$ cat src/rtl/vending_pkg.sv
// vending_pkg: shared state type, coin values and price helpers
// for the multi-item vending controller.
package vending_pkg;

  typedef enum logic [1:0] {
    S_IDLE,
    S_COLLECT,
    S_VEND,
    S_CHANGE
  } state_e;

  localparam int NICKEL_VAL  = 1;
  localparam int DIME_VAL    = 2;
  localparam int QUARTER_VAL = 5;

  // Upper bound on the packed price vector handled by the helpers.
  localparam int PRICE_VEC_MAX = 1024;

  // Item i costs i+1 units.
  function automatic logic [PRICE_VEC_MAX-1:0] default_prices(
    input int n,
    input int cw
  );
    logic [PRICE_VEC_MAX-1:0] v;
    v = '0;
    for (int i = 0; i < n; i++) begin
      v = v | (PRICE_VEC_MAX'(i + 1) << (i * cw));
    end
    return v;
  endfunction

  function automatic logic [31:0] price_of(
    input logic [PRICE_VEC_MAX-1:0] prices,
    input int                       idx,
    input int                       cw
  );
    logic [PRICE_VEC_MAX-1:0] sh;
    sh = prices >> (idx * cw);
    return sh[31:0] & ((32'd1 << cw) - 32'd1);
  endfunction

endpackage

$ cat src/rtl/vending_if.sv
// vending_if: coin mechanism / selector / dispenser bundle
// between the machine front end and the controller.
interface vending_if #(
  parameter int ITEM_W   = 4,
  parameter int CREDIT_W = 8
);

  logic [ITEM_W-1:0]   item_number;
  logic                select;
  logic                restock;
  logic                nickel_in;
  logic                dime_in;
  logic                quarter_in;
  logic                cancel;
  logic                dispense;
  logic                nickel_out;
  logic                dime_out;
  logic                coin_reject;
  logic                sold_out;
  logic [CREDIT_W-1:0] credit;
  logic                busy;

  modport master (
    output item_number, select, restock,
    output nickel_in, dime_in, quarter_in, cancel,
    input  dispense, nickel_out, dime_out,
    input  coin_reject, sold_out, credit, busy
  );

  modport slave (
    input  item_number, select, restock,
    input  nickel_in, dime_in, quarter_in, cancel,
    output dispense, nickel_out, dime_out,
    output coin_reject, sold_out, credit, busy
  );

endinterface

$ cat src/rtl/vending_stock_table.sv
// vending_stock_table: one stock counter per product, with
// restock-to-full and single-step decrement.
module vending_stock_table #(
  parameter int NUM_ITEMS = 16,
  parameter int ITEM_W    = 4,
  parameter int STOCK_W   = 4,
  parameter int MAX_STOCK = 10
) (
  input  logic               clk_i,
  input  logic               rst_i,
  input  logic               restock_i,
  input  logic               dec_i,
  input  logic [ITEM_W-1:0]  idx_i,
  input  logic [ITEM_W-1:0]  sel_idx_i,
  output logic [STOCK_W-1:0] stock_o,
  output logic               sel_empty_o
);

  logic [STOCK_W-1:0] stock_q [NUM_ITEMS];
  logic               idx_ok;
  logic               sel_ok;

  assign idx_ok = 32'(idx_i) < 32'(NUM_ITEMS);
  assign sel_ok = 32'(sel_idx_i) < 32'(NUM_ITEMS);

  assign stock_o     = idx_ok ? stock_q[idx_i] : '0;
  assign sel_empty_o = !sel_ok ||
                       (stock_q[sel_idx_i] == '0);

  // Counters fill on reset/restock and drop by one per vend.
  always_ff @(posedge clk_i) begin
    if (rst_i) begin
      for (int i = 0; i < NUM_ITEMS; i++) begin
        stock_q[i] <= STOCK_W'(MAX_STOCK);
      end
    end else begin
      if (restock_i && idx_ok) begin
        stock_q[idx_i] <= STOCK_W'(MAX_STOCK);
      end
      if (dec_i && sel_ok &&
          stock_q[sel_idx_i] != '0) begin
        stock_q[sel_idx_i] <=
          stock_q[sel_idx_i] - STOCK_W'(1);
      end
    end
  end

endmodule

$ cat src/rtl/vending_controller.sv
// vending_controller: multi-item coin-operated vending FSM with
// per-item prices, stock, cancel/refund and serial change return.
module vending_controller
  import vending_pkg::*;
#(
  parameter int NUM_ITEMS  = 16,
  parameter int CREDIT_W   = 8,
  parameter int MAX_CREDIT = 40,
  parameter logic [NUM_ITEMS*CREDIT_W-1:0] PRICES =
    (NUM_ITEMS*CREDIT_W)'(default_prices(NUM_ITEMS, CREDIT_W)),
  parameter int STOCK_W    = 4,
  parameter int MAX_STOCK  = 10
) (
  input logic       clock,
  input logic       reset,
  vending_if.slave  bus
);

  localparam int ITEM_W =
    (NUM_ITEMS > 1) ? $clog2(NUM_ITEMS) : 1;
  localparam int CW1 = CREDIT_W + 1;

  state_e              state_q, state_d;
  logic [CREDIT_W-1:0] credit_q, credit_d;
  logic [ITEM_W-1:0]   sel_q, sel_d;
  logic                sel_vld_q, sel_vld_d;
  logic                dispense_q, dispense_d;
  logic                nickel_q, nickel_d;
  logic                dime_q, dime_d;
  logic                reject_q, reject_d;
  logic                sold_q, sold_d;
  logic                busy_q, busy_d;

  logic [CW1-1:0]      coin_sum;
  logic [CW1-1:0]      credit_sum;
  logic                any_coin;
  logic                coin_fits;
  logic [CREDIT_W-1:0] sel_price;
  logic                can_vend;
  logic                item_in_range;
  logic                item_ok;
  logic [STOCK_W-1:0]  item_stock;
  logic                sel_empty;
  logic                restock_en;
  logic                dec_en;
  logic                chg_go;
  logic [CREDIT_W-1:0] chg_amt;

  vending_stock_table #(
    .NUM_ITEMS (NUM_ITEMS),
    .ITEM_W    (ITEM_W),
    .STOCK_W   (STOCK_W),
    .MAX_STOCK (MAX_STOCK)
  ) u_stock (
    .clk_i       (clock),
    .rst_i       (reset),
    .restock_i   (restock_en),
    .dec_i       (dec_en),
    .idx_i       (bus.item_number),
    .sel_idx_i   (sel_q),
    .stock_o     (item_stock),
    .sel_empty_o (sel_empty)
  );

  assign any_coin = bus.nickel_in | bus.dime_in |
                    bus.quarter_in;

  assign coin_sum =
    (bus.nickel_in  ? CW1'(NICKEL_VAL)  : '0) +
    (bus.dime_in    ? CW1'(DIME_VAL)    : '0) +
    (bus.quarter_in ? CW1'(QUARTER_VAL) : '0);

  assign credit_sum = {1'b0, credit_q} + coin_sum;
  assign coin_fits  = credit_sum <= CW1'(MAX_CREDIT);

  assign sel_price = CREDIT_W'(price_of(
    PRICE_VEC_MAX'(PRICES), int'(sel_q), CREDIT_W));

  assign can_vend = sel_vld_q && (credit_q >= sel_price);

  assign item_in_range =
    32'(bus.item_number) < 32'(NUM_ITEMS);
  assign item_ok = item_in_range && (item_stock != '0);

  // Next state, credit, selection and output pulses.
  always_comb begin
    state_d    = state_q;
    credit_d   = credit_q;
    sel_d      = sel_q;
    sel_vld_d  = sel_vld_q;
    dispense_d = 1'b0;
    nickel_d   = 1'b0;
    dime_d     = 1'b0;
    reject_d   = 1'b0;
    sold_d     = 1'b0;
    restock_en = 1'b0;
    dec_en     = 1'b0;
    chg_go     = 1'b0;
    chg_amt    = credit_q;

    unique case (state_q)
      S_IDLE, S_COLLECT: begin
        if (bus.cancel) begin
          sel_vld_d = 1'b0;
          reject_d  = any_coin;
          chg_go    = (state_q == S_COLLECT);
        end else if (state_q == S_COLLECT &&
                     can_vend) begin
          reject_d = any_coin;
          if (sel_empty) begin
            sold_d    = 1'b1;
            sel_vld_d = 1'b0;
          end else begin
            state_d    = S_VEND;
            dispense_d = 1'b1;
          end
        end else begin
          if (any_coin) begin
            if (coin_fits) begin
              credit_d = credit_sum[CREDIT_W-1:0];
              state_d  = S_COLLECT;
            end else begin
              reject_d = 1'b1;
            end
          end
          if (bus.select) begin
            if (item_ok) begin
              sel_d     = bus.item_number;
              sel_vld_d = 1'b1;
            end else begin
              sold_d = 1'b1;
            end
          end
          restock_en = (state_q == S_IDLE) &&
                       bus.restock && !any_coin &&
                       !bus.select;
        end
      end
      S_VEND: begin
        reject_d  = any_coin;
        dec_en    = 1'b1;
        sel_vld_d = 1'b0;
        chg_go    = 1'b1;
        chg_amt   = credit_q - sel_price;
      end
      S_CHANGE: begin
        reject_d = any_coin;
        chg_go   = 1'b1;
      end
      default: state_d = S_IDLE;
    endcase

    // Pay out the first or next change coin, if any is owed.
    if (chg_go) begin
      unique case (1'b1)
        (chg_amt == '0): begin
          state_d  = S_IDLE;
          credit_d = '0;
        end
        (chg_amt >= CREDIT_W'(DIME_VAL)): begin
          state_d  = S_CHANGE;
          dime_d   = 1'b1;
          credit_d = chg_amt - CREDIT_W'(DIME_VAL);
        end
        default: begin
          state_d  = S_CHANGE;
          nickel_d = 1'b1;
          credit_d = chg_amt - CREDIT_W'(NICKEL_VAL);
        end
      endcase
    end

    busy_d = (state_d == S_VEND) ||
             (state_d == S_CHANGE);
  end

  // State, credit, selection and registered outputs.
  always_ff @(posedge clock) begin
    if (reset) begin
      state_q    <= S_IDLE;
      credit_q   <= '0;
      sel_q      <= '0;
      sel_vld_q  <= 1'b0;
      dispense_q <= 1'b0;
      nickel_q   <= 1'b0;
      dime_q     <= 1'b0;
      reject_q   <= 1'b0;
      sold_q     <= 1'b0;
      busy_q     <= 1'b0;
    end else begin
      state_q    <= state_d;
      credit_q   <= credit_d;
      sel_q      <= sel_d;
      sel_vld_q  <= sel_vld_d;
      dispense_q <= dispense_d;
      nickel_q   <= nickel_d;
      dime_q     <= dime_d;
      reject_q   <= reject_d;
      sold_q     <= sold_d;
      busy_q     <= busy_d;
    end
  end

  assign bus.dispense    = dispense_q;
  assign bus.nickel_out  = nickel_q;
  assign bus.dime_out    = dime_q;
  assign bus.coin_reject = reject_q;
  assign bus.sold_out    = sold_q;
  assign bus.credit      = credit_q;
  assign bus.busy        = busy_q;

endmodule
$ cat src/flat_wrapper.sv
// flat-port wrapper written by rule: the top's interface ports become plain ports
module vending_controller_flat import vending_pkg::*;
#(
  parameter int NUM_ITEMS  = 16,
  parameter int CREDIT_W   = 8,
  parameter int MAX_CREDIT = 40,
  parameter logic [NUM_ITEMS*CREDIT_W-1:0] PRICES =
    (NUM_ITEMS*CREDIT_W)'(default_prices(NUM_ITEMS, CREDIT_W)),
  parameter int STOCK_W    = 4,
  parameter int MAX_STOCK  = 10
)
  (clock, reset, bus_item_number, bus_select, bus_restock, bus_nickel_in, bus_dime_in, bus_quarter_in, bus_cancel, bus_dispense, bus_nickel_out, bus_dime_out, bus_coin_reject, bus_sold_out, bus_credit, bus_busy);
  vending_if #(.CREDIT_W(CREDIT_W)) bus_i ();
  input logic clock;
  input logic reset;
  input wire logic [$bits(bus_i.item_number)-1:0] bus_item_number;
  input wire logic [$bits(bus_i.select)-1:0] bus_select;
  input wire logic [$bits(bus_i.restock)-1:0] bus_restock;
  input wire logic [$bits(bus_i.nickel_in)-1:0] bus_nickel_in;
  input wire logic [$bits(bus_i.dime_in)-1:0] bus_dime_in;
  input wire logic [$bits(bus_i.quarter_in)-1:0] bus_quarter_in;
  input wire logic [$bits(bus_i.cancel)-1:0] bus_cancel;
  output wire logic [$bits(bus_i.dispense)-1:0] bus_dispense;
  output wire logic [$bits(bus_i.nickel_out)-1:0] bus_nickel_out;
  output wire logic [$bits(bus_i.dime_out)-1:0] bus_dime_out;
  output wire logic [$bits(bus_i.coin_reject)-1:0] bus_coin_reject;
  output wire logic [$bits(bus_i.sold_out)-1:0] bus_sold_out;
  output wire logic [$bits(bus_i.credit)-1:0] bus_credit;
  output wire logic [$bits(bus_i.busy)-1:0] bus_busy;
  assign bus_i.item_number = bus_item_number;
  assign bus_i.select = bus_select;
  assign bus_i.restock = bus_restock;
  assign bus_i.nickel_in = bus_nickel_in;
  assign bus_i.dime_in = bus_dime_in;
  assign bus_i.quarter_in = bus_quarter_in;
  assign bus_i.cancel = bus_cancel;
  assign bus_dispense = bus_i.dispense;
  assign bus_nickel_out = bus_i.nickel_out;
  assign bus_dime_out = bus_i.dime_out;
  assign bus_coin_reject = bus_i.coin_reject;
  assign bus_sold_out = bus_i.sold_out;
  assign bus_credit = bus_i.credit;
  assign bus_busy = bus_i.busy;
  vending_controller #(.NUM_ITEMS(NUM_ITEMS), .CREDIT_W(CREDIT_W), .MAX_CREDIT(MAX_CREDIT), .PRICES(PRICES), .STOCK_W(STOCK_W), .MAX_STOCK(MAX_STOCK)) u_core (.clock(clock), .reset(reset), .bus(bus_i));
endmodule
$ cat config.mk
export PLATFORM = ihp-sg13g2
export DESIGN_NAME = vending_controller_flat
export DESIGN_NICKNAME = d
export VERILOG_FILES = /design/src/rtl/vending_pkg.sv /design/src/rtl/vending_if.sv /design/src/rtl/vending_stock_table.sv /design/src/rtl/vending_controller.sv /design/src/flat_wrapper.sv
export SDC_FILE = /design/constraint.sdc
export NUM_CORES = 1
export LEC_CHECK = 0
export BUFFER_PORTS_ARGS = -buffer_cell sg13g2_buf_4
export CAP_MARGIN = 20
export CORE_ASPECT_RATIO = 0.8
export CORE_MARGIN = 20
export CORE_UTILIZATION = 60
export DETAILED_ROUTE_END_ITERATION = 7
export GPL_ROUTABILITY_DRIVEN = 0
export HOLD_SLACK_MARGIN = 0.06
export PLACE_DENSITY = 0.8
export RECOVER_POWER = 50
export SYNTH_ARGS = -nofsm -noshare
export SYNTH_HDL_FRONTEND = slang
export SYNTH_SLANG_ARGS = --single-unit
$ cat constraint.sdc
create_clock -name clock -period 2.13 [get_ports clock]
set_clock_uncertainty 0.15 [all_clocks]
set_input_delay 0.1065 -clock clock [delete_from_list [all_inputs] [get_ports clock]]
set_output_delay 0.1065 -clock clock [all_outputs]
set_load 0.03 [all_outputs]
$ cat ihp-sg13g2_excerpts/config.mk
# Some lines of ihp-sg13g2/config.mk
# A value set with ?= is a default, which the design's own settings replace.
export DONT_USE_CELLS += \
sg13g2_lgcp_1 \
sg13g2_sighold \
sg13g2_slgcp_1 \
sg13g2_dfrbp_2
export IO_PLACER_V ?= Metal2
export IO_PLACER_H ?= Metal3
export MIN_ROUTING_LAYER    ?= Metal2
export MAX_ROUTING_LAYER    ?= Metal5
$ cat ihp-sg13g2_excerpts/tech.lef
# Some lines of ihp-sg13g2/lef/sg13g2_tech.lef
LAYER Metal2
  TYPE ROUTING ;
  DIRECTION VERTICAL ;
  PITCH 0.48 ;
  WIDTH 0.20 ;
END Metal2
LAYER Metal3
  TYPE ROUTING ;
  DIRECTION HORIZONTAL ;
  PITCH 0.42 ;
  WIDTH 0.20 ;
END Metal3
LAYER Metal4
  TYPE ROUTING ;
  DIRECTION VERTICAL ;
  PITCH 0.48 ;
  WIDTH 0.20 ;
END Metal4
LAYER Metal5
  TYPE ROUTING ;
  DIRECTION HORIZONTAL ;
  PITCH 0.42 ;
  WIDTH 0.20 ;
END Metal5
# Some lines of ihp-sg13g2/lef/sg13g2_stdcell.lef
SITE CoreSite
  CLASS CORE ;
  SIZE 0.48 BY 3.78 ;
END CoreSite
$ cat ihp-sg13g2_excerpts/setRC.tcl
# Some lines of ihp-sg13g2/setRC.tcl
# kohm/um and pF/um, for estimates until the routed wires are extracted.
set_layer_rc -layer Metal2 -resistance 2.53519E-03 -capacitance 1.69121E-04
set_layer_rc -layer Metal3 -resistance 1.54329E-03 -capacitance 1.82832E-04
set_layer_rc -layer Metal4 -resistance 6.31424E-04 -capacitance 1.66454E-04
set_layer_rc -layer Metal5 -resistance 6.84051E-04 -capacitance 8.57431E-05
set_wire_rc -signal -resistance 2.07259E-03 -capacitance 1.73072E-04
set_wire_rc -clock -resistance 2.48603E-03 -capacitance 1.44812E-04
$ cat ihp-sg13g2_excerpts/cells.lib
/* Parts of the Liberty data used for synthesis and timing (excerpt, values as in the source). It
   holds, for a selection of cell families, the type with the most instances after synthesis (run
   1). It also covers part of the worst setup path after synthesis (run 1). Delay tables are given
   for some arcs of that path, cut to the rows and columns near its slews and loads. Other cells,
   attributes and tables are omitted. */
/* ihp-sg13g2/lib/sg13g2_stdcell_typ_1p20V_25C.lib */
library (sg13g2_stdcell_typ_1p20V_25C) {
  delay_model : table_lookup;
  capacitive_load_unit (1,pf);
  leakage_power_unit : "1pW";
  time_unit : "1ns";
  voltage_unit : "1V";
  nom_temperature : 25;
  nom_voltage : 1.2;
  operating_conditions (sg13g2_stdcell_typ_1p20V_25C) {
    process : 1;
    temperature : 25;
    voltage : 1.2;
  }
  lu_table_template (TIMING_DELAY_7x7ds1) {
    variable_1 : input_net_transition;
    variable_2 : total_output_net_capacitance;
  }
  cell (sg13g2_a21oi_2) {
    area : 14.5152;
    pin (Y) {
      direction : "output";
      function : "!((A1*A2)+B1)";
      timing () {
        related_pin : "A2";
        timing_sense : negative_unate;
        timing_type : combinational;
        cell_rise (TIMING_DELAY_7x7ds1) {
          index_1 ("0.0186, 0.0966");
          index_2 ("0.001, 0.0468");
          values ( \
            "0.0509954, 0.185723", \
            "0.0785486, 0.218856" \
          );
        }
      }
    }
    pin (A1) {
      direction : "input";
      capacitance : 0.00581304;
    }
    pin (A2) {
      direction : "input";
      capacitance : 0.00608028;
    }
    pin (B1) {
      direction : "input";
      capacitance : 0.00564011;
    }
  }
  cell (sg13g2_buf_8) {
    area : 23.5872;
    pin (X) {
      direction : "output";
      function : "A";
      timing () {
        related_pin : "A";
        timing_sense : positive_unate;
        timing_type : combinational;
        cell_fall (TIMING_DELAY_7x7ds1) {
          index_1 ("0.0186, 0.0966, 0.174, 0.3294");
          index_2 ("0.001, 0.1872, 0.312");
          values ( \
            "0.0630408, 0.128584, 0.164302", \
            "0.100198, 0.166951, 0.202729", \
            "0.124937, 0.193854, 0.229647", \
            "0.160674, 0.234479, 0.270332" \
          );
        }
      }
    }
    pin (A) {
      direction : "input";
      capacitance : 0.00856578;
    }
  }
  cell (sg13g2_dfrbpq_1) {
    area : 48.9888;
    cell_leakage_power : 510.516;
    pin (Q) {
      direction : "output";
      function : "IQ";
      timing () {
        related_pin : "CLK";
        timing_sense : non_unate;
        timing_type : rising_edge;
        cell_fall (TIMING_DELAY_7x7ds1) {
          index_1 ("0.0186, 0.0966");
          index_2 ("0.0234, 0.039, 0.0648");
          values ( \
            "0.209118, 0.243731, 0.300859", \
            "0.246853, 0.281603, 0.338701" \
          );
        }
      }
    }
    pin (CLK) {
      direction : "input";
      capacitance : 0.00276968;
    }
    pin (D) {
      direction : "input";
      capacitance : 0.00141962;
    }
    pin (RESET_B) {
      direction : "input";
      capacitance : 0.00508666;
    }
    ff (IQ,IQN) {
      clear : "RESET_B'";
      clocked_on : "CLK";
      next_state : "D";
    }
  }
  cell (sg13g2_mux2_1) {
    area : 18.144;
    cell_leakage_power : 246.339;
    pin (X) {
      direction : "output";
      function : "(!S*A0)+(S*A1)";
    }
    pin (A0) {
      direction : "input";
      capacitance : 0.00278055;
    }
    pin (A1) {
      direction : "input";
      capacitance : 0.00288461;
    }
    pin (S) {
      direction : "input";
      capacitance : 0.00505031;
    }
  }
  cell (sg13g2_nand3_1) {
    area : 9.072;
    pin (Y) {
      direction : "output";
      function : "!(A*B*C)";
      timing () {
        related_pin : "C";
        timing_sense : negative_unate;
        timing_type : combinational;
        cell_fall (TIMING_DELAY_7x7ds1) {
          index_1 ("0.0966, 0.174, 0.3294");
          index_2 ("0.001, 0.0234");
          values ( \
            "0.0828929, 0.223763", \
            "0.099889, 0.250183", \
            "0.123249, 0.295429" \
          );
        }
      }
    }
    pin (A) {
      direction : "input";
      capacitance : 0.00287977;
    }
    pin (B) {
      direction : "input";
      capacitance : 0.00300949;
    }
    pin (C) {
      direction : "input";
      capacitance : 0.00297917;
    }
  }
  cell (sg13g2_nor2b_1) {
    area : 9.072;
    cell_leakage_power : 130.258;
    pin (Y) {
      direction : "output";
      function : "!(A+!B_N)";
    }
    pin (A) {
      direction : "input";
      capacitance : 0.00292348;
    }
    pin (B_N) {
      direction : "input";
      capacitance : 0.00226593;
    }
  }
  cell (sg13g2_nor3_1) {
    area : 9.072;
    pin (Y) {
      direction : "output";
      function : "!(A+B+C)";
      timing () {
        related_pin : "B";
        timing_sense : negative_unate;
        timing_type : combinational;
        cell_fall (TIMING_DELAY_7x7ds1) {
          index_1 ("0.0966, 0.174");
          index_2 ("0.001, 0.0234, 0.039");
          values ( \
            "0.0555303, 0.123415, 0.159222", \
            "0.071386, 0.158705, 0.200644" \
          );
        }
      }
    }
    pin (A) {
      direction : "input";
      capacitance : 0.00301098;
    }
    pin (B) {
      direction : "input";
      capacitance : 0.00302226;
    }
    pin (C) {
      direction : "input";
      capacitance : 0.00289876;
    }
  }
  cell (sg13g2_o21ai_1) {
    area : 9.072;
    pin (Y) {
      direction : "output";
      function : "!((A1+A2)*B1)";
      timing () {
        related_pin : "A2";
        timing_sense : negative_unate;
        timing_type : combinational;
        cell_fall (TIMING_DELAY_7x7ds1) {
          index_1 ("0.0186, 0.0966, 0.174");
          index_2 ("0.001, 0.0234");
          values ( \
            "0.0393224, 0.133673", \
            "0.0625656, 0.168741", \
            "0.0752713, 0.197652" \
          );
        }
      }
    }
    pin (A1) {
      direction : "input";
      capacitance : 0.00337155;
    }
    pin (A2) {
      direction : "input";
      capacitance : 0.0033406;
    }
    pin (B1) {
      direction : "input";
      capacitance : 0.00320963;
    }
  }
  cell (sg13g2_or4_1) {
    area : 14.5152;
    pin (X) {
      direction : "output";
      function : "(A+B+C+D)";
      timing () {
        related_pin : "C";
        timing_sense : positive_unate;
        timing_type : combinational;
        cell_fall (TIMING_DELAY_7x7ds1) {
          index_1 ("0.0966, 0.174");
          index_2 ("0.001, 0.0234");
          values ( \
            "0.191865, 0.279143", \
            "0.213231, 0.301363" \
          );
        }
      }
    }
    pin (A) {
      direction : "input";
      capacitance : 0.00258785;
    }
    pin (B) {
      direction : "input";
      capacitance : 0.00249715;
    }
    pin (C) {
      direction : "input";
      capacitance : 0.00246439;
    }
    pin (D) {
      direction : "input";
      capacitance : 0.00238229;
    }
  }
}
Cells and area after synthesis (run 1), for the excerpt's cell types --
Cells by type:
- dfrbpq_1 | number 93, area 4556.0 µm²
- mux2_1 | number 73, area 1324.5 µm²
- nor2b_1 | number 54, area 489.9 µm²
- nor3_1 | number 26, area 235.9 µm²
- nand3_1 | number 21, area 190.5 µm²
- o21ai_1 | number 18, area 163.3 µm²
- buf_8 | number 4, area 94.3 µm²
- or4_1 | number 3, area 43.5 µm²
- a21oi_2 | number 1, area 14.5 µm²
- other types (25) | number 341, area 3862.1 µm²
- total | number 634, area 10974.5 µm²

Worst setup path after synthesis (run 1), arc by arc --
Ideal clock, no wire load.
Start of the path: kind register to register, launch clock arrival 0.0000 ns
Arcs:
- dfrbpq_1 | arc CLK to Q, edges rise to fall, input transition 0.0000 ns, output load 0.0461 pF, cell delay 0.2505 ns
- buf_8 | arc A to X, edges fall to fall, input transition 0.1463 ns, output load 0.0332 pF, cell delay 0.1279 ns
- nand2b_1 | arc A_N to Y, edges fall to fall, input transition 0.0327 ns, output load 0.0030 pF, cell delay 0.0769 ns
- a221oi_1 | arc B2 to Y, edges fall to rise, input transition 0.0364 ns, output load 0.0060 pF, cell delay 0.1588 ns
- nor3_1 | arc B to Y, edges rise to fall, input transition 0.1447 ns, output load 0.0052 pF, cell delay 0.0804 ns
- nand3b_1 | arc A_N to Y, edges fall to fall, input transition 0.0521 ns, output load 0.0060 pF, cell delay 0.1202 ns
- a221oi_1 | arc A2 to Y, edges fall to rise, input transition 0.0888 ns, output load 0.0120 pF, cell delay 0.2448 ns
- nand3_1 | arc C to Y, edges rise to fall, input transition 0.2189 ns, output load 0.0132 pF, cell delay 0.1916 ns
- or4_1 | arc C to X, edges fall to fall, input transition 0.1444 ns, output load 0.0095 pF, cell delay 0.2383 ns
- buf_4 | arc A to X, edges fall to fall, input transition 0.0636 ns, output load 0.0322 pF, cell delay 0.1058 ns
- a21oi_2 | arc A2 to Y, edges fall to rise, input transition 0.0403 ns, output load 0.0071 pF, cell delay 0.0767 ns
- o21ai_1 | arc A2 to Y, edges rise to fall, input transition 0.0577 ns, output load 0.0014 pF, cell delay 0.0529 ns
End of the path: arrival time 1.7247 ns, data required time 1.8544 ns, setup slack 0.1297 ns

==> results.md, run 1 <==
* Final worst-path cycle share at 97.57%
* Achievable Freq at 481.2 MHz
* CP top delay family: multiplexers
* Slowest stage cell on the critical path: mux4_1
* Commonest non-fill, non-tap cell in the layout: tiehi
* # Taps at 0
* Mux share of post-synthesis cell area at 20.75%
* Max-fanout violation count at 1
* Area after DPL at 11920 um2
* Post-synth cell types at 34
* Die Ht at 161.0 um
* Endpoint type of the worst setup path: flip-flop
* Clk slew on worst S/H paths at 0.03 ns
* Crit path kind: flip-flop to flip-flop
* Slew Limit Fails at 0
* Max-cap viol count at 0
* CTS HTree Levels at 4
* Critical path startpoint category: flip-flop
* CP peak stage delay at around 0.25 ns
* Drt initial violations at between 300 and 400
* Cell area after synthesis at 10980 um2
* Final Util at ~74%
* Drt pass-1 iters at 4
* Failing checks: fanout limit
* Clock Latency Late Sink at about 0.30 ns
* Critical Path Fanout Max at 8
* Core Footprint at 17660 um2
* Post-synthesis xor/xnor area fraction at 2.513%
* Min Tclk post-route at around 2.1 ns
* Die area at 30780 um2
* Simple-Gate Fraction of Synth Area at 21.84%
* Compound-Gate Fraction of Synth Area at 7.053%
* Final wirelength at approximately 23000 um
* Leak at 379.6 nW
* Pwr Density at 424.8 nW/um2
* Total number of vias at 5286
* Global route overflow at 0
* Final hold vios at 0
* GRT Total Usage at 10.15%
* Design area at between 10000 and 15000 um2
* Input/output buffers at 25
* Avg WL per Cell at 28.68 um
* # rows at 31
* P&R area growth vs syn at 18.48%
* Critical Path AT at 2.11 ns
* Final setup fails at 0
* Yosys reg bits at 93
* Initial antenna violation count at 0
* Cell mode on critical path: mux4_1
* Syn Inst Count at 634
* Die X at approximately 190 um
* Most frequent cells in the layout: 93 x tiehi, 91 x dfrbpq_1, 73 x mux2_1
* Share of layout cells above drive strength 1 at just over 8%
* Initial Utilization at between 60 and 70%
* Register area share after synthesis at between 40% and 50%
* Peak supply drop at 10130 uV
* Filler cells at roughly 760
* Post-Syn Area per Cell at 17.31 um2
* Clk sink count at 93
* Ant diodes at 0
* I/O pin total at 26
* Crit-path cells: buf_8 -> buf_1 -> mux4_1 -> mux4_1 -> nand2b_1 -> nor2_1 -> nor2b_2 -> and3_1 -> a22oi_1 -> buf_2 -> mux2_1
* Fin Hold WS at 0.1526 ns
* Hold crit path type: flip-flop to flip-flop
* CTS tree: built
* Vias in the first global route at 5261
* Max_slew headroom at 86.26%
* Largest net degree at the start of global routing at 17
* Residual DRC at 0
* TritonCTS Buffers at 17
* Nets at 806
* Worst Path Buf+Inv at 3
* CP required at between 2 and 2.5 ns
* HPWL Detailed at around 18000 um
* Status: finished with violations
* Root Buffer: buf_8
* RSZ-0062 raised after global routing: yes
* Detail Route Antenna Nets at 0
* Via density at around 6.6
* Largest family of logic cells by synthesized area: simple AND/OR/NAND/NOR gates
* Global-route wire length before repair at 35810 um
* Worst Tran Pin Value at 0.3444 ns
* Warnings from Yosys at 1
* Bufs on Longest Clock Path at 2
-- cells by family (layout without fill, tap and decap cells) --
family	after synthesis	after routing
AND/OR/NAND/NOR	264	264
multiplexers	98	98
flip-flops	93	93
buffers and inverters	87	156
AO/OA/AOI/OAI	72	72
XOR/XNOR	19	19
other	1	93
-- cells in the mapped netlist --
cell type | instances | area (um2)
nor2b_2 | 1 | 12.70
xor2_1 | 6 | 87.09
and3_1 | 6 | 76.20
nand4_1 | 8 | 87.09
or2_1 | 35 | 317.5
buf_1 | 54 | 391.9
a221oi_1 | 7 | 101.6
mux4_1 | 25 | 952.6
nand3b_1 | 3 | 38.10
a22oi_1 | 20 | 217.0
inv_2 | 1 | 7.258
nor2_1 | 31 | 225.0
nor3_1 | 26 | 235.9
or3_1 | 2 | 25.40
nor4_1 | 22 | 239.5
inv_1 | 18 | 97.98
a21o_1 | 10 | 127.0
nand2_1 | 31 | 225.0
buf_8 | 4 | 94.35
xnor2_1 | 13 | 188.7
nor2b_1 | 54 | 489.9
mux2_1 | 73 | 1325
nand2b_1 | 8 | 72.58
a21oi_2 | 1 | 14.52
nand3_1 | 21 | 190.5
or4_1 | 3 | 43.55
buf_4 | 1 | 14.52
a21oi_1 | 15 | 136.1
buf_2 | 9 | 81.65
a21o_2 | 1 | 14.52
dfrbpq_1 | 93 | 4556
o21ai_1 | 18 | 163.3
and2_1 | 13 | 117.9
tiehi | 1 | 7.258
-- cell type report --
type                       count  area (um2)  share of cell area, %
clock buffer                  17       749.3                  5.763
inverter                      19       105.2                 0.8093
sequential                    93        4560                  35.06
tie                           93       675.0                  5.190
multi-input combinational    453        5741                  44.15
timing repair buffer         117        1158                  8.902
clock inverter                 3       16.33                 0.1256
-- flip-flops by register name, summed over array words and instances (netlist names), named ones only --
register,flops
u_core.bus.busy,1
u_core.bus.coin_reject,1
u_core.bus.credit,8
u_core.bus.dime_out,1
u_core.bus.dispense,1
u_core.bus.nickel_out,1
u_core.bus.sold_out,1
u_core.sel_price,5
u_core.sel_q,4
u_core.sel_vld_q,1
u_core.state_q,1
u_core.u_stock.stock_q,64
-- metrics by stage --
step	cells	power [mW]	setup TNS, ns	setup slack [ns]
after floorplan	726	3.448	0	0.1297
after global placement	746	3.755	-0.1052	-0.06295
after CTS	786	5.483	0	0.01101
after global routing	795	5.731	-0.6642	-0.05829
after detailed placement	746	3.789	-1.763	-0.1165
final	795	5.524	0	0.05179
-- repair_timing --
action | in CTS | in global routing
setup endpoints to repair | 52 | 86
hold endpoints to repair | 23 | 0
resized for setup | 3 | 12
pin swaps | 7 | 9
hold buffers | 8 | 0
setup buffers | 12 | 9
-- routing by layer --
metal / track usage, % / up-vias / wire length (um)
Metal1: - / 2564 / -
Metal2: 24.13 / 2396 / 10310
Metal3: 17.02 / 319 / 10680
Metal4: 0.2331 / 7 / 1771
Metal5: 0 / - / 35
-- power breakdown --
group          internal, mW  switching [mW]  total (mW)
clock network          1.13           0.529        1.66
registers              2.42          0.0778        2.50
logic                 0.562           0.811        1.37
-- worst reg2reg max path, stage delays in order (launching register included) --
cell and delay [ns]:
dfrbpq_2 0.21, buf_8 0.11, buf_1 0.13, mux4_1 0.26, mux4_1 0.22, nand2b_1 0.11, nor2_1 0.11, nor2b_2 0.08
and3_1 0.14, a22oi_1 0.12, buf_2 0.15, mux2_1 0.18
-- final timing paths --
check	from	to	slack, ns	cells past startpoint
worst min register to register	u_core.sel_vld_q	u_core.sel_vld_q	0.15	2
worst max-delay path	flip-flop	u_core.u_stock.stock_q[0][0]	0.05	11
worst min-delay path	u_core.sel_vld_q	u_core.sel_vld_q	0.15	2
worst max register to register	flip-flop	u_core.u_stock.stock_q[0][0]	0.05	11
(Power assumes the default switching activity.)
==> run 2: changes to the inputs <==
Settings changed: RECOVER_POWER 50 to not set.
==> results.md, run 2 (same netlist as run 1, synthesis figures left out) <==
* Status: finished with violations (unchanged)
* Failing checks: fanout limit (unchanged)
* Clock Power Share at 29.8% (was 30.0%)
* Clock Latency Late Sink at 0.30 ns (about the same)
* CTS tree: built (unchanged)
* Worst path depth at 11 (unchanged)
* Drt pass-1 iters at 4 (unchanged)
* I/O pin total at 26 (unchanged)
* GRT Total Usage at 10.15% (unchanged)
* Initial Utilization at 62.14% (unchanged)
* Via density at 6.642 (was 6.649)
* CP required at 2.16 ns (about the same)
* Post-Layout Cell Count at 795 (unchanged)
* Area after DPL at 11920 um2 (unchanged)
* Root Buffer: buf_8 (unchanged)
* Placed cell count at 746 (unchanged)
* Reg2reg setup slack at 0.07 ns (was 0.05 ns)
* Vias in the first global route at 5261 (unchanged)
* Clk slew on worst S/H paths at 0.03 ns (about the same)
* # Taps at 0 (unchanged)
* Ant diodes at 0 (unchanged)
* Pwr Density at 425.3 nW/um2 (was 424.8 nW/um2)
* RSZ-0062 raised after global routing: yes (unchanged)
* Critical Path Fanout Max at 8 (unchanged)
* Sequential power share at 44.8% (was 45.2%)
* Bufs on Longest Clock Path at 2 (unchanged)
* Initial antenna violation count at 0 (unchanged)
* Final wirelength at 22860 um (was 22800 um)
* Max_slew headroom at 85.75% (was 86.26%)
* Reg2Reg Capture Point: u_core.u_stock.stock_q[0][0] (unchanged)
* Clk sink count at 93 (unchanged)
* Leak at 377.3 nW (was 379.6 nW)
* Final hold vios at 0 (unchanged)
* Hold wc startpoint: u_core.sel_vld_q (unchanged)
* Logic pwr share at 25.4% (was 24.8%)
* Final worst-path cycle share at 96.53% (was 97.57%)
* Endpoint type of the worst setup path: flip-flop (unchanged)
* Drt initial violations at 353 (was 370)
* Detail Route Antenna Nets at 0 (unchanged)
* Core Footprint at 17660 um2 (unchanged)
* Nets at 806 (unchanged)
* TritonCTS Buffers at 17 (unchanged)
* Max-cap viol count at 0 (unchanged)
* Crit path kind: flip-flop to flip-flop (unchanged)
* Sw Pwr at 1.424 mW (was 1.417 mW)
* Global route overflow at 0 (unchanged)
* P&R area growth vs syn at 19.44% (was 18.48%)
* CP peak stage delay at 0.26 ns (was 0.25 ns)
* Crit-path cells: buf_2 -> mux4_1 -> mux4_1 -> nor2_2 -> nand2b_1 -> nor2_2 -> nor2b_2 -> and3_1 -> a22oi_1 -> buf_2 -> mux2_1 (was buf_8 -> buf_1 -> mux4_1 -> mux4_1 -> nand2b_1 -> nor2_1 -> nor2b_2 -> and3_1 -> a22oi_1 -> buf_2 -> mux2_1)
* Hold crit path type: flip-flop to flip-flop (unchanged)
* # rows at 31 (unchanged)
* CP top delay family: multiplexers (unchanged)
* CTS HTree Levels at 4 (unchanged)
* Design area at 13110 um2 (was 13000 um2)
* WL Metal4 at 1444 um (was 1771 um)
* Commonest non-fill, non-tap cell in the layout: tiehi (unchanged)
* Metal3 WL post-DR at 10800 um (was 10680 um)
* Total number of vias at 5280 (was 5286)
* Slew Limit Fails at 0 (unchanged)
* Final setup fails at 0 (unchanged)
* Die X at 191.2 um (unchanged)
* Filler cells at 749 (was 762)
* Die Ht at 161.0 um (unchanged)
* Peak supply drop at 10090 uV (was 10130 uV)
* Most frequent cells in the layout: 93 x tiehi, 91 x dfrbpq_1, 73 x mux2_1 (unchanged)
* Worst Tran Pin Value at 0.3573 ns (was 0.3444 ns)
* Metal2 Routed Length at 10590 um (was 10310 um)
* Most flops, register: u_core.u_stock.stock_q (unchanged)
* Input/output buffers at 25 (unchanged)
* Worst Path Buf+Inv at 2 (was 3)
* R2R depth at 11 (unchanged)
* Slowest stage cell on the critical path: mux4_1 (unchanged)
* HPWL Detailed at 17530 um (unchanged)
* Min Tclk post-route at 2.056 ns (was 2.078 ns)
* Number of flip-flops in the largest register at 64 (unchanged)
* Die area at 30780 um2 (unchanged)
* Largest net degree at the start of global routing at 17 (unchanged)
* Hold Path Stages at 2 (unchanged)
* Internal power at 4.151 mW (was 4.106 mW)
* Share of layout cells above drive strength 1 at 10.57% (was 8.302%)
* Critical path startpoint category: flip-flop (unchanged)
* Max-fanout violation count at 1 (unchanged)
* Hold endpoint: u_core.sel_vld_q (unchanged)
* Critical Path AT at 2.08 ns (was 2.11 ns)
* Global-route wire length before repair at 35810 um (unchanged)
* Avg WL per Cell at 28.75 um (was 28.68 um)
* Switch share at 25.54% (was 25.66%)
* Residual DRC at 0 (unchanged)
* Achievable Freq at 486.4 MHz (was 481.2 MHz)
-- run 2: worst max path at each step --
stage | slack (ns) | to | from
after floorplan | 0.13 | u_core.bus.busy | u_core.bus.credit[0]
after global routing | -0.06 | u_core.bus.credit[2] | u_core.bus.credit[6]
final | 0.07 | u_core.u_stock.stock_q[0][0] | flip-flop
after global placement | -0.06 | u_core.bus.credit[2] | u_core.bus.credit[0]
after detailed placement | -0.12 | u_core.bus.credit[2] | u_core.bus.credit[0]
after CTS | 0.01 | u_core.u_stock.stock_q[7][2] | flip-flop
-- run 2: layout make-up --
class / count / area [um2] / share of cell area [%]
inverter: 19 / 105.2 / 0.8028
tie: 93 / 675.0 / 5.149
multi-input combinational: 453 / 5746 / 43.83
timing repair buffer: 117 / 1257 / 9.592
clock inverter: 3 / 16.33 / 0.1246
sequential: 93 / 4560 / 34.78
clock buffer: 17 / 749.3 / 5.716
-- run 2: stage by stage --
step	setup slack, ns	power [mW]	hold slack (ns)	utilization (%)	setup TNS, ns
3_3_place_gp	-0.06295	3.755	0.1312	67.50	-0.1052
3_5_place_dp	-0.1165	3.789	0.1304	67.50	-1.763
2_1_floorplan	0.1297	3.448	0.1145	-	0
6_report	0.07397	5.575	0.1507	74.22	0
4_1_cts	0.01101	5.483	0.1456	73.57	0
5_1_grt	-0.05829	5.779	0.1670	74.22	-0.08342
-- run 2: repair_timing --
| item | in CTS | in global routing |
|---|---|---|
| hold buffers | 8 | 0 |
| gates resized for setup | 3 | 12 |
| hold endpoints to repair | 23 | 0 |
| setup buffers | 12 | 9 |
| pin swaps | 7 | 9 |
| setup endpoints to repair | 52 | 86 |
-- run 2: power by group through the flow --
stage                     clock network, mW  registers [mW]  logic (mW)
after floorplan                           0            2.53       0.919
after global placement                    0            2.51        1.24
after detailed placement                  0            2.51        1.28
after CTS                              1.68            2.49        1.31
after global routing                   1.73            2.51        1.54
final                                  1.66            2.50        1.42
-- run 2: metal layers --
layer	part of all wire [%]	track usage, %	up-vias
Metal1	-	-	2559
Metal2	46	24.13	2430
Metal3	47	17.02	288
Metal4	6.3	0.2331	3
Metal5	0.088	0	-
-- run 2: tightest hold or removal path, cell delays in order (launching register included) --
cell	delay, ns
dfrbpq_1	0.18
a21oi_1	0.05
nor3_1	0.04
==> run 3: changes to the inputs <==
Clock period 2.13 ns to 2 ns, I/O delays scaled along.
==> results.md, run 3 (same netlist as run 1, synthesis figures left out) <==
* Status: finished with violations (unchanged)
* # rows at 31 (unchanged)
* GR Layer Usage Metal4 at 0.3060% (was 0.2331%)
* TritonCTS Buffers at 17 (unchanged)
* Ant diodes at 0 (unchanged)
* Leak at 352.4 nW (was 377.3 nW)
* Drt initial violations at 406 (was 353)
* Cell mode on critical path: mux4_1
* Crit-path cells: buf_16 -> buf_8 -> mux4_1 -> mux4_1 -> nand2b_2 -> nor2_2 -> nor2b_2 -> and3_2 -> buf_1 -> a22oi_1 -> buf_2 -> mux2_1 (was buf_2 -> mux4_1 -> mux4_1 -> nor2_2 -> nand2b_1 -> nor2_2 -> nor2b_2 -> and3_1 -> a22oi_1 -> buf_2 -> mux2_1)
* Achievable Freq at 485.4 MHz (was 486.4 MHz)
* Initial Utilization at 62.14% (unchanged)
* Die X at 191.2 um (unchanged)
* Reg2Reg Capture Point: u_core.u_stock.stock_q[14][1] (was u_core.u_stock.stock_q[0][0])
* Hold endpoint: u_core.bus.credit[0] (was u_core.sel_vld_q)
* Avg WL per Cell at 28.49 um (was 28.75 um)
* Residual DRC at 0 (unchanged)
* Failing checks: fanout limit, setup timing (was fanout limit)
* Critical path startpoint category: flip-flop (unchanged)
* CP required at 2.03 ns (was 2.16 ns)
* Share of layout cells above drive strength 1 at 13.75% (was 10.57%)
* Min Tclk post-route at 2.060 ns (was 2.056 ns)
* Crit path kind: flip-flop to flip-flop (unchanged)
* Endpoint type of the worst setup path: flip-flop (unchanged)
* Critical Path Fanout Max at 8 (unchanged)
* Final hold vios at 0 (unchanged)
* R2R depth at 12 (was 11)
* I/O pin total at 26 (unchanged)
* Max-fanout violation count at 1 (unchanged)
* Total number of vias at 5550 (was 5280)
* Filler cells at 669 (was 749)
* Peak supply drop at 5200 uV (was 10090 uV)
* Final wirelength at 24450 um (was 22860 um)
* Commonest non-fill, non-tap cell in the layout: buf_1 (was tiehi)
* GRT Total Usage at 10.51% (was 10.15%)
* Grt peak-use layer: Metal2 (unchanged)
* Grt Metal2 use at 25.35% (was 24.13%)
* CP top delay family: multiplexers (unchanged)
* Input/output buffers at 25 (unchanged)
* Max-cap viol count at 0 (unchanged)
* Via density at 6.469 (was 6.642)
* Final Util at 78.20% (was 74.22%)
* Grt Metal3 use at 17.29% (was 17.02%)
* Die Ht at 161.0 um (unchanged)
* Detail Route Antenna Nets at 0 (unchanged)
* Critical Path AT at 2.09 ns (was 2.08 ns)
* Setup TNS Final at -0.5806 ns (was 0 ns)
* Final setup margin at -0.06001 ns (was 0.07397 ns)
* Drt pass-1 iters at 4 (unchanged)
* Hold Path Stages at 5 (was 2)
* Max_slew headroom at 86.72% (was 85.75%)
* Pwr Density at 452.7 nW/um2 (was 425.3 nW/um2)
* Worst Path Buf+Inv at 4 (was 2)
* Slew Limit Fails at 0 (unchanged)
* Slowest stage cell on the critical path: dfrbpq_2 (was mux4_1)
* Final setup fails at 29 (was 0)
* P&R area growth vs syn at 25.84% (was 19.44%)
* Vias in the first global route at 5456 (was 5261)
* Largest net degree at the start of global routing at 17 (unchanged)
* # Taps at 0 (unchanged)
* Clk slew on worst S/H paths at 0.03 ns (about the same)
* Nets at 869 (was 806)
* CTS HTree Levels at 4 (unchanged)
* Initial antenna violation count at 0 (unchanged)
* Hold wc startpoint: bus_quarter_in (was u_core.sel_vld_q)
* Bufs on Longest Clock Path at 2 (unchanged)
* HPWL Detailed at 17970 um (was 17530 um)
* Most frequent cells in the layout: 107 x buf_1, 93 x tiehi, 88 x dfrbpq_1 (was 93 x tiehi, 91 x dfrbpq_1, 73 x mux2_1)
* Core Footprint at 17660 um2 (unchanged)
* Most flops, register: u_core.u_stock.stock_q (unchanged)
* Clk sink count at 93 (unchanged)
* Final worst-path cycle share at 103.0% (was 96.53%)
* Root Buffer: buf_8 (unchanged)
* Hold crit path type: input port to flip-flop (was flip-flop to flip-flop)
* Worst Tran Pin Value at 0.3330 ns (was 0.3573 ns)
* Die area at 30780 um2 (unchanged)
* Global-route wire length before repair at 36900 um (was 35810 um)
* CP peak stage delay at 0.23 ns (was 0.26 ns)
* RSZ-0062 raised after global routing: yes (unchanged)
* Clock Latency Late Sink at 0.30 ns (about the same)
* Global route overflow at 0 (unchanged)
* Number of flip-flops in the largest register at 64 (unchanged)
* CTS tree: built (unchanged)
* Reg2reg setup slack at -0.06 ns (was 0.07 ns)
## run 3: cell count changes in the layout (fill, tap and decap cells not counted), sizes merged
| cell | before | now |
|---|---|---|
| buf | 126 | 190 |
| dlygate4sd3 | 8 | 7 |
## run 3: final cells by class
cell class / count / area (um2) / share of cell area, %
Tie cell: 93 / 675.0 / 4.887
Clock inverter: 3 / 16.33 / 0.1182
Multi-Input combinational cell: 453 / 5859 / 42.42
Clock buffer: 17 / 749.3 / 5.426
Inverter: 19 / 105.2 / 0.7620
Sequential cell: 93 / 4565 / 33.05
Timing Repair Buffer: 180 / 1842 / 13.33
## run 3: repair_timing
item / CTS / global route
hold buffers: 7 / 0
setup buffers: 9 / 25
gates resized for setup: 13 / 38
pin swaps: 10 / 37
hold endpoints to repair: 21 / 0
setup endpoints to repair: 87 / 89
## run 3: through the flow
stage                     hold slack (ns)  instances  cell area [um2]  setup WS [ns]  total power [mW]
after floorplan                    0.1145        726            11640       0.001289             3.671
after global placement             0.1160        799            12390       -0.01886             4.113
after detailed placement           0.1198        799            12390        -0.1434             4.168
after CTS                         0.08143        834            13380        0.01404             6.042
after global routing               0.1115        858            13810        -0.1787             6.483
final                              0.1107        858            13810       -0.06001             6.252
## run 3: how the worst max path moves through the flow
| stage | to | slack, ns | cells after the start |
|---|---|---|---|
| floorplan | u_core.bus.busy | 0.001 | 11 |
| global placement | u_core.u_stock.stock_q[5][2] | -0.02 | 10 |
| detailed placement | u_core.u_stock.stock_q[5][3] | -0.14 | 10 |
| CTS | u_core.u_stock.stock_q[2][3] | 0.01 | 11 |
| global route | u_core.bus.credit[1] | -0.18 | 13 |
| finish | u_core.u_stock.stock_q[14][1] | -0.06 | 12 |
## run 3: power by group
group	internal, mW	switching [mW]	total [mW]
registers	2.58	0.0727	2.65
clock network	1.20	0.567	1.77
logic	0.842	0.993	1.83
total	4.62	1.63	6.25
## run 3: tightest hold or removal path: cells and delay by family
kind / cells / cell delay (ns)
buffers and inverters: 2 / 0.17
AOI/OAI and AO/OA: 1 / 0.11
and+or+nand+nor: 1 / 0.05
xor gates and xnor gates: 1 / 0.10
## run 3: layer usage
layer / wire (um) / up-vias
Metal1: - / 2690
Metal2: 11870 / 2547
Metal3: 10940 / 305
Metal4: 1594 / 8
Metal5: 48 / -
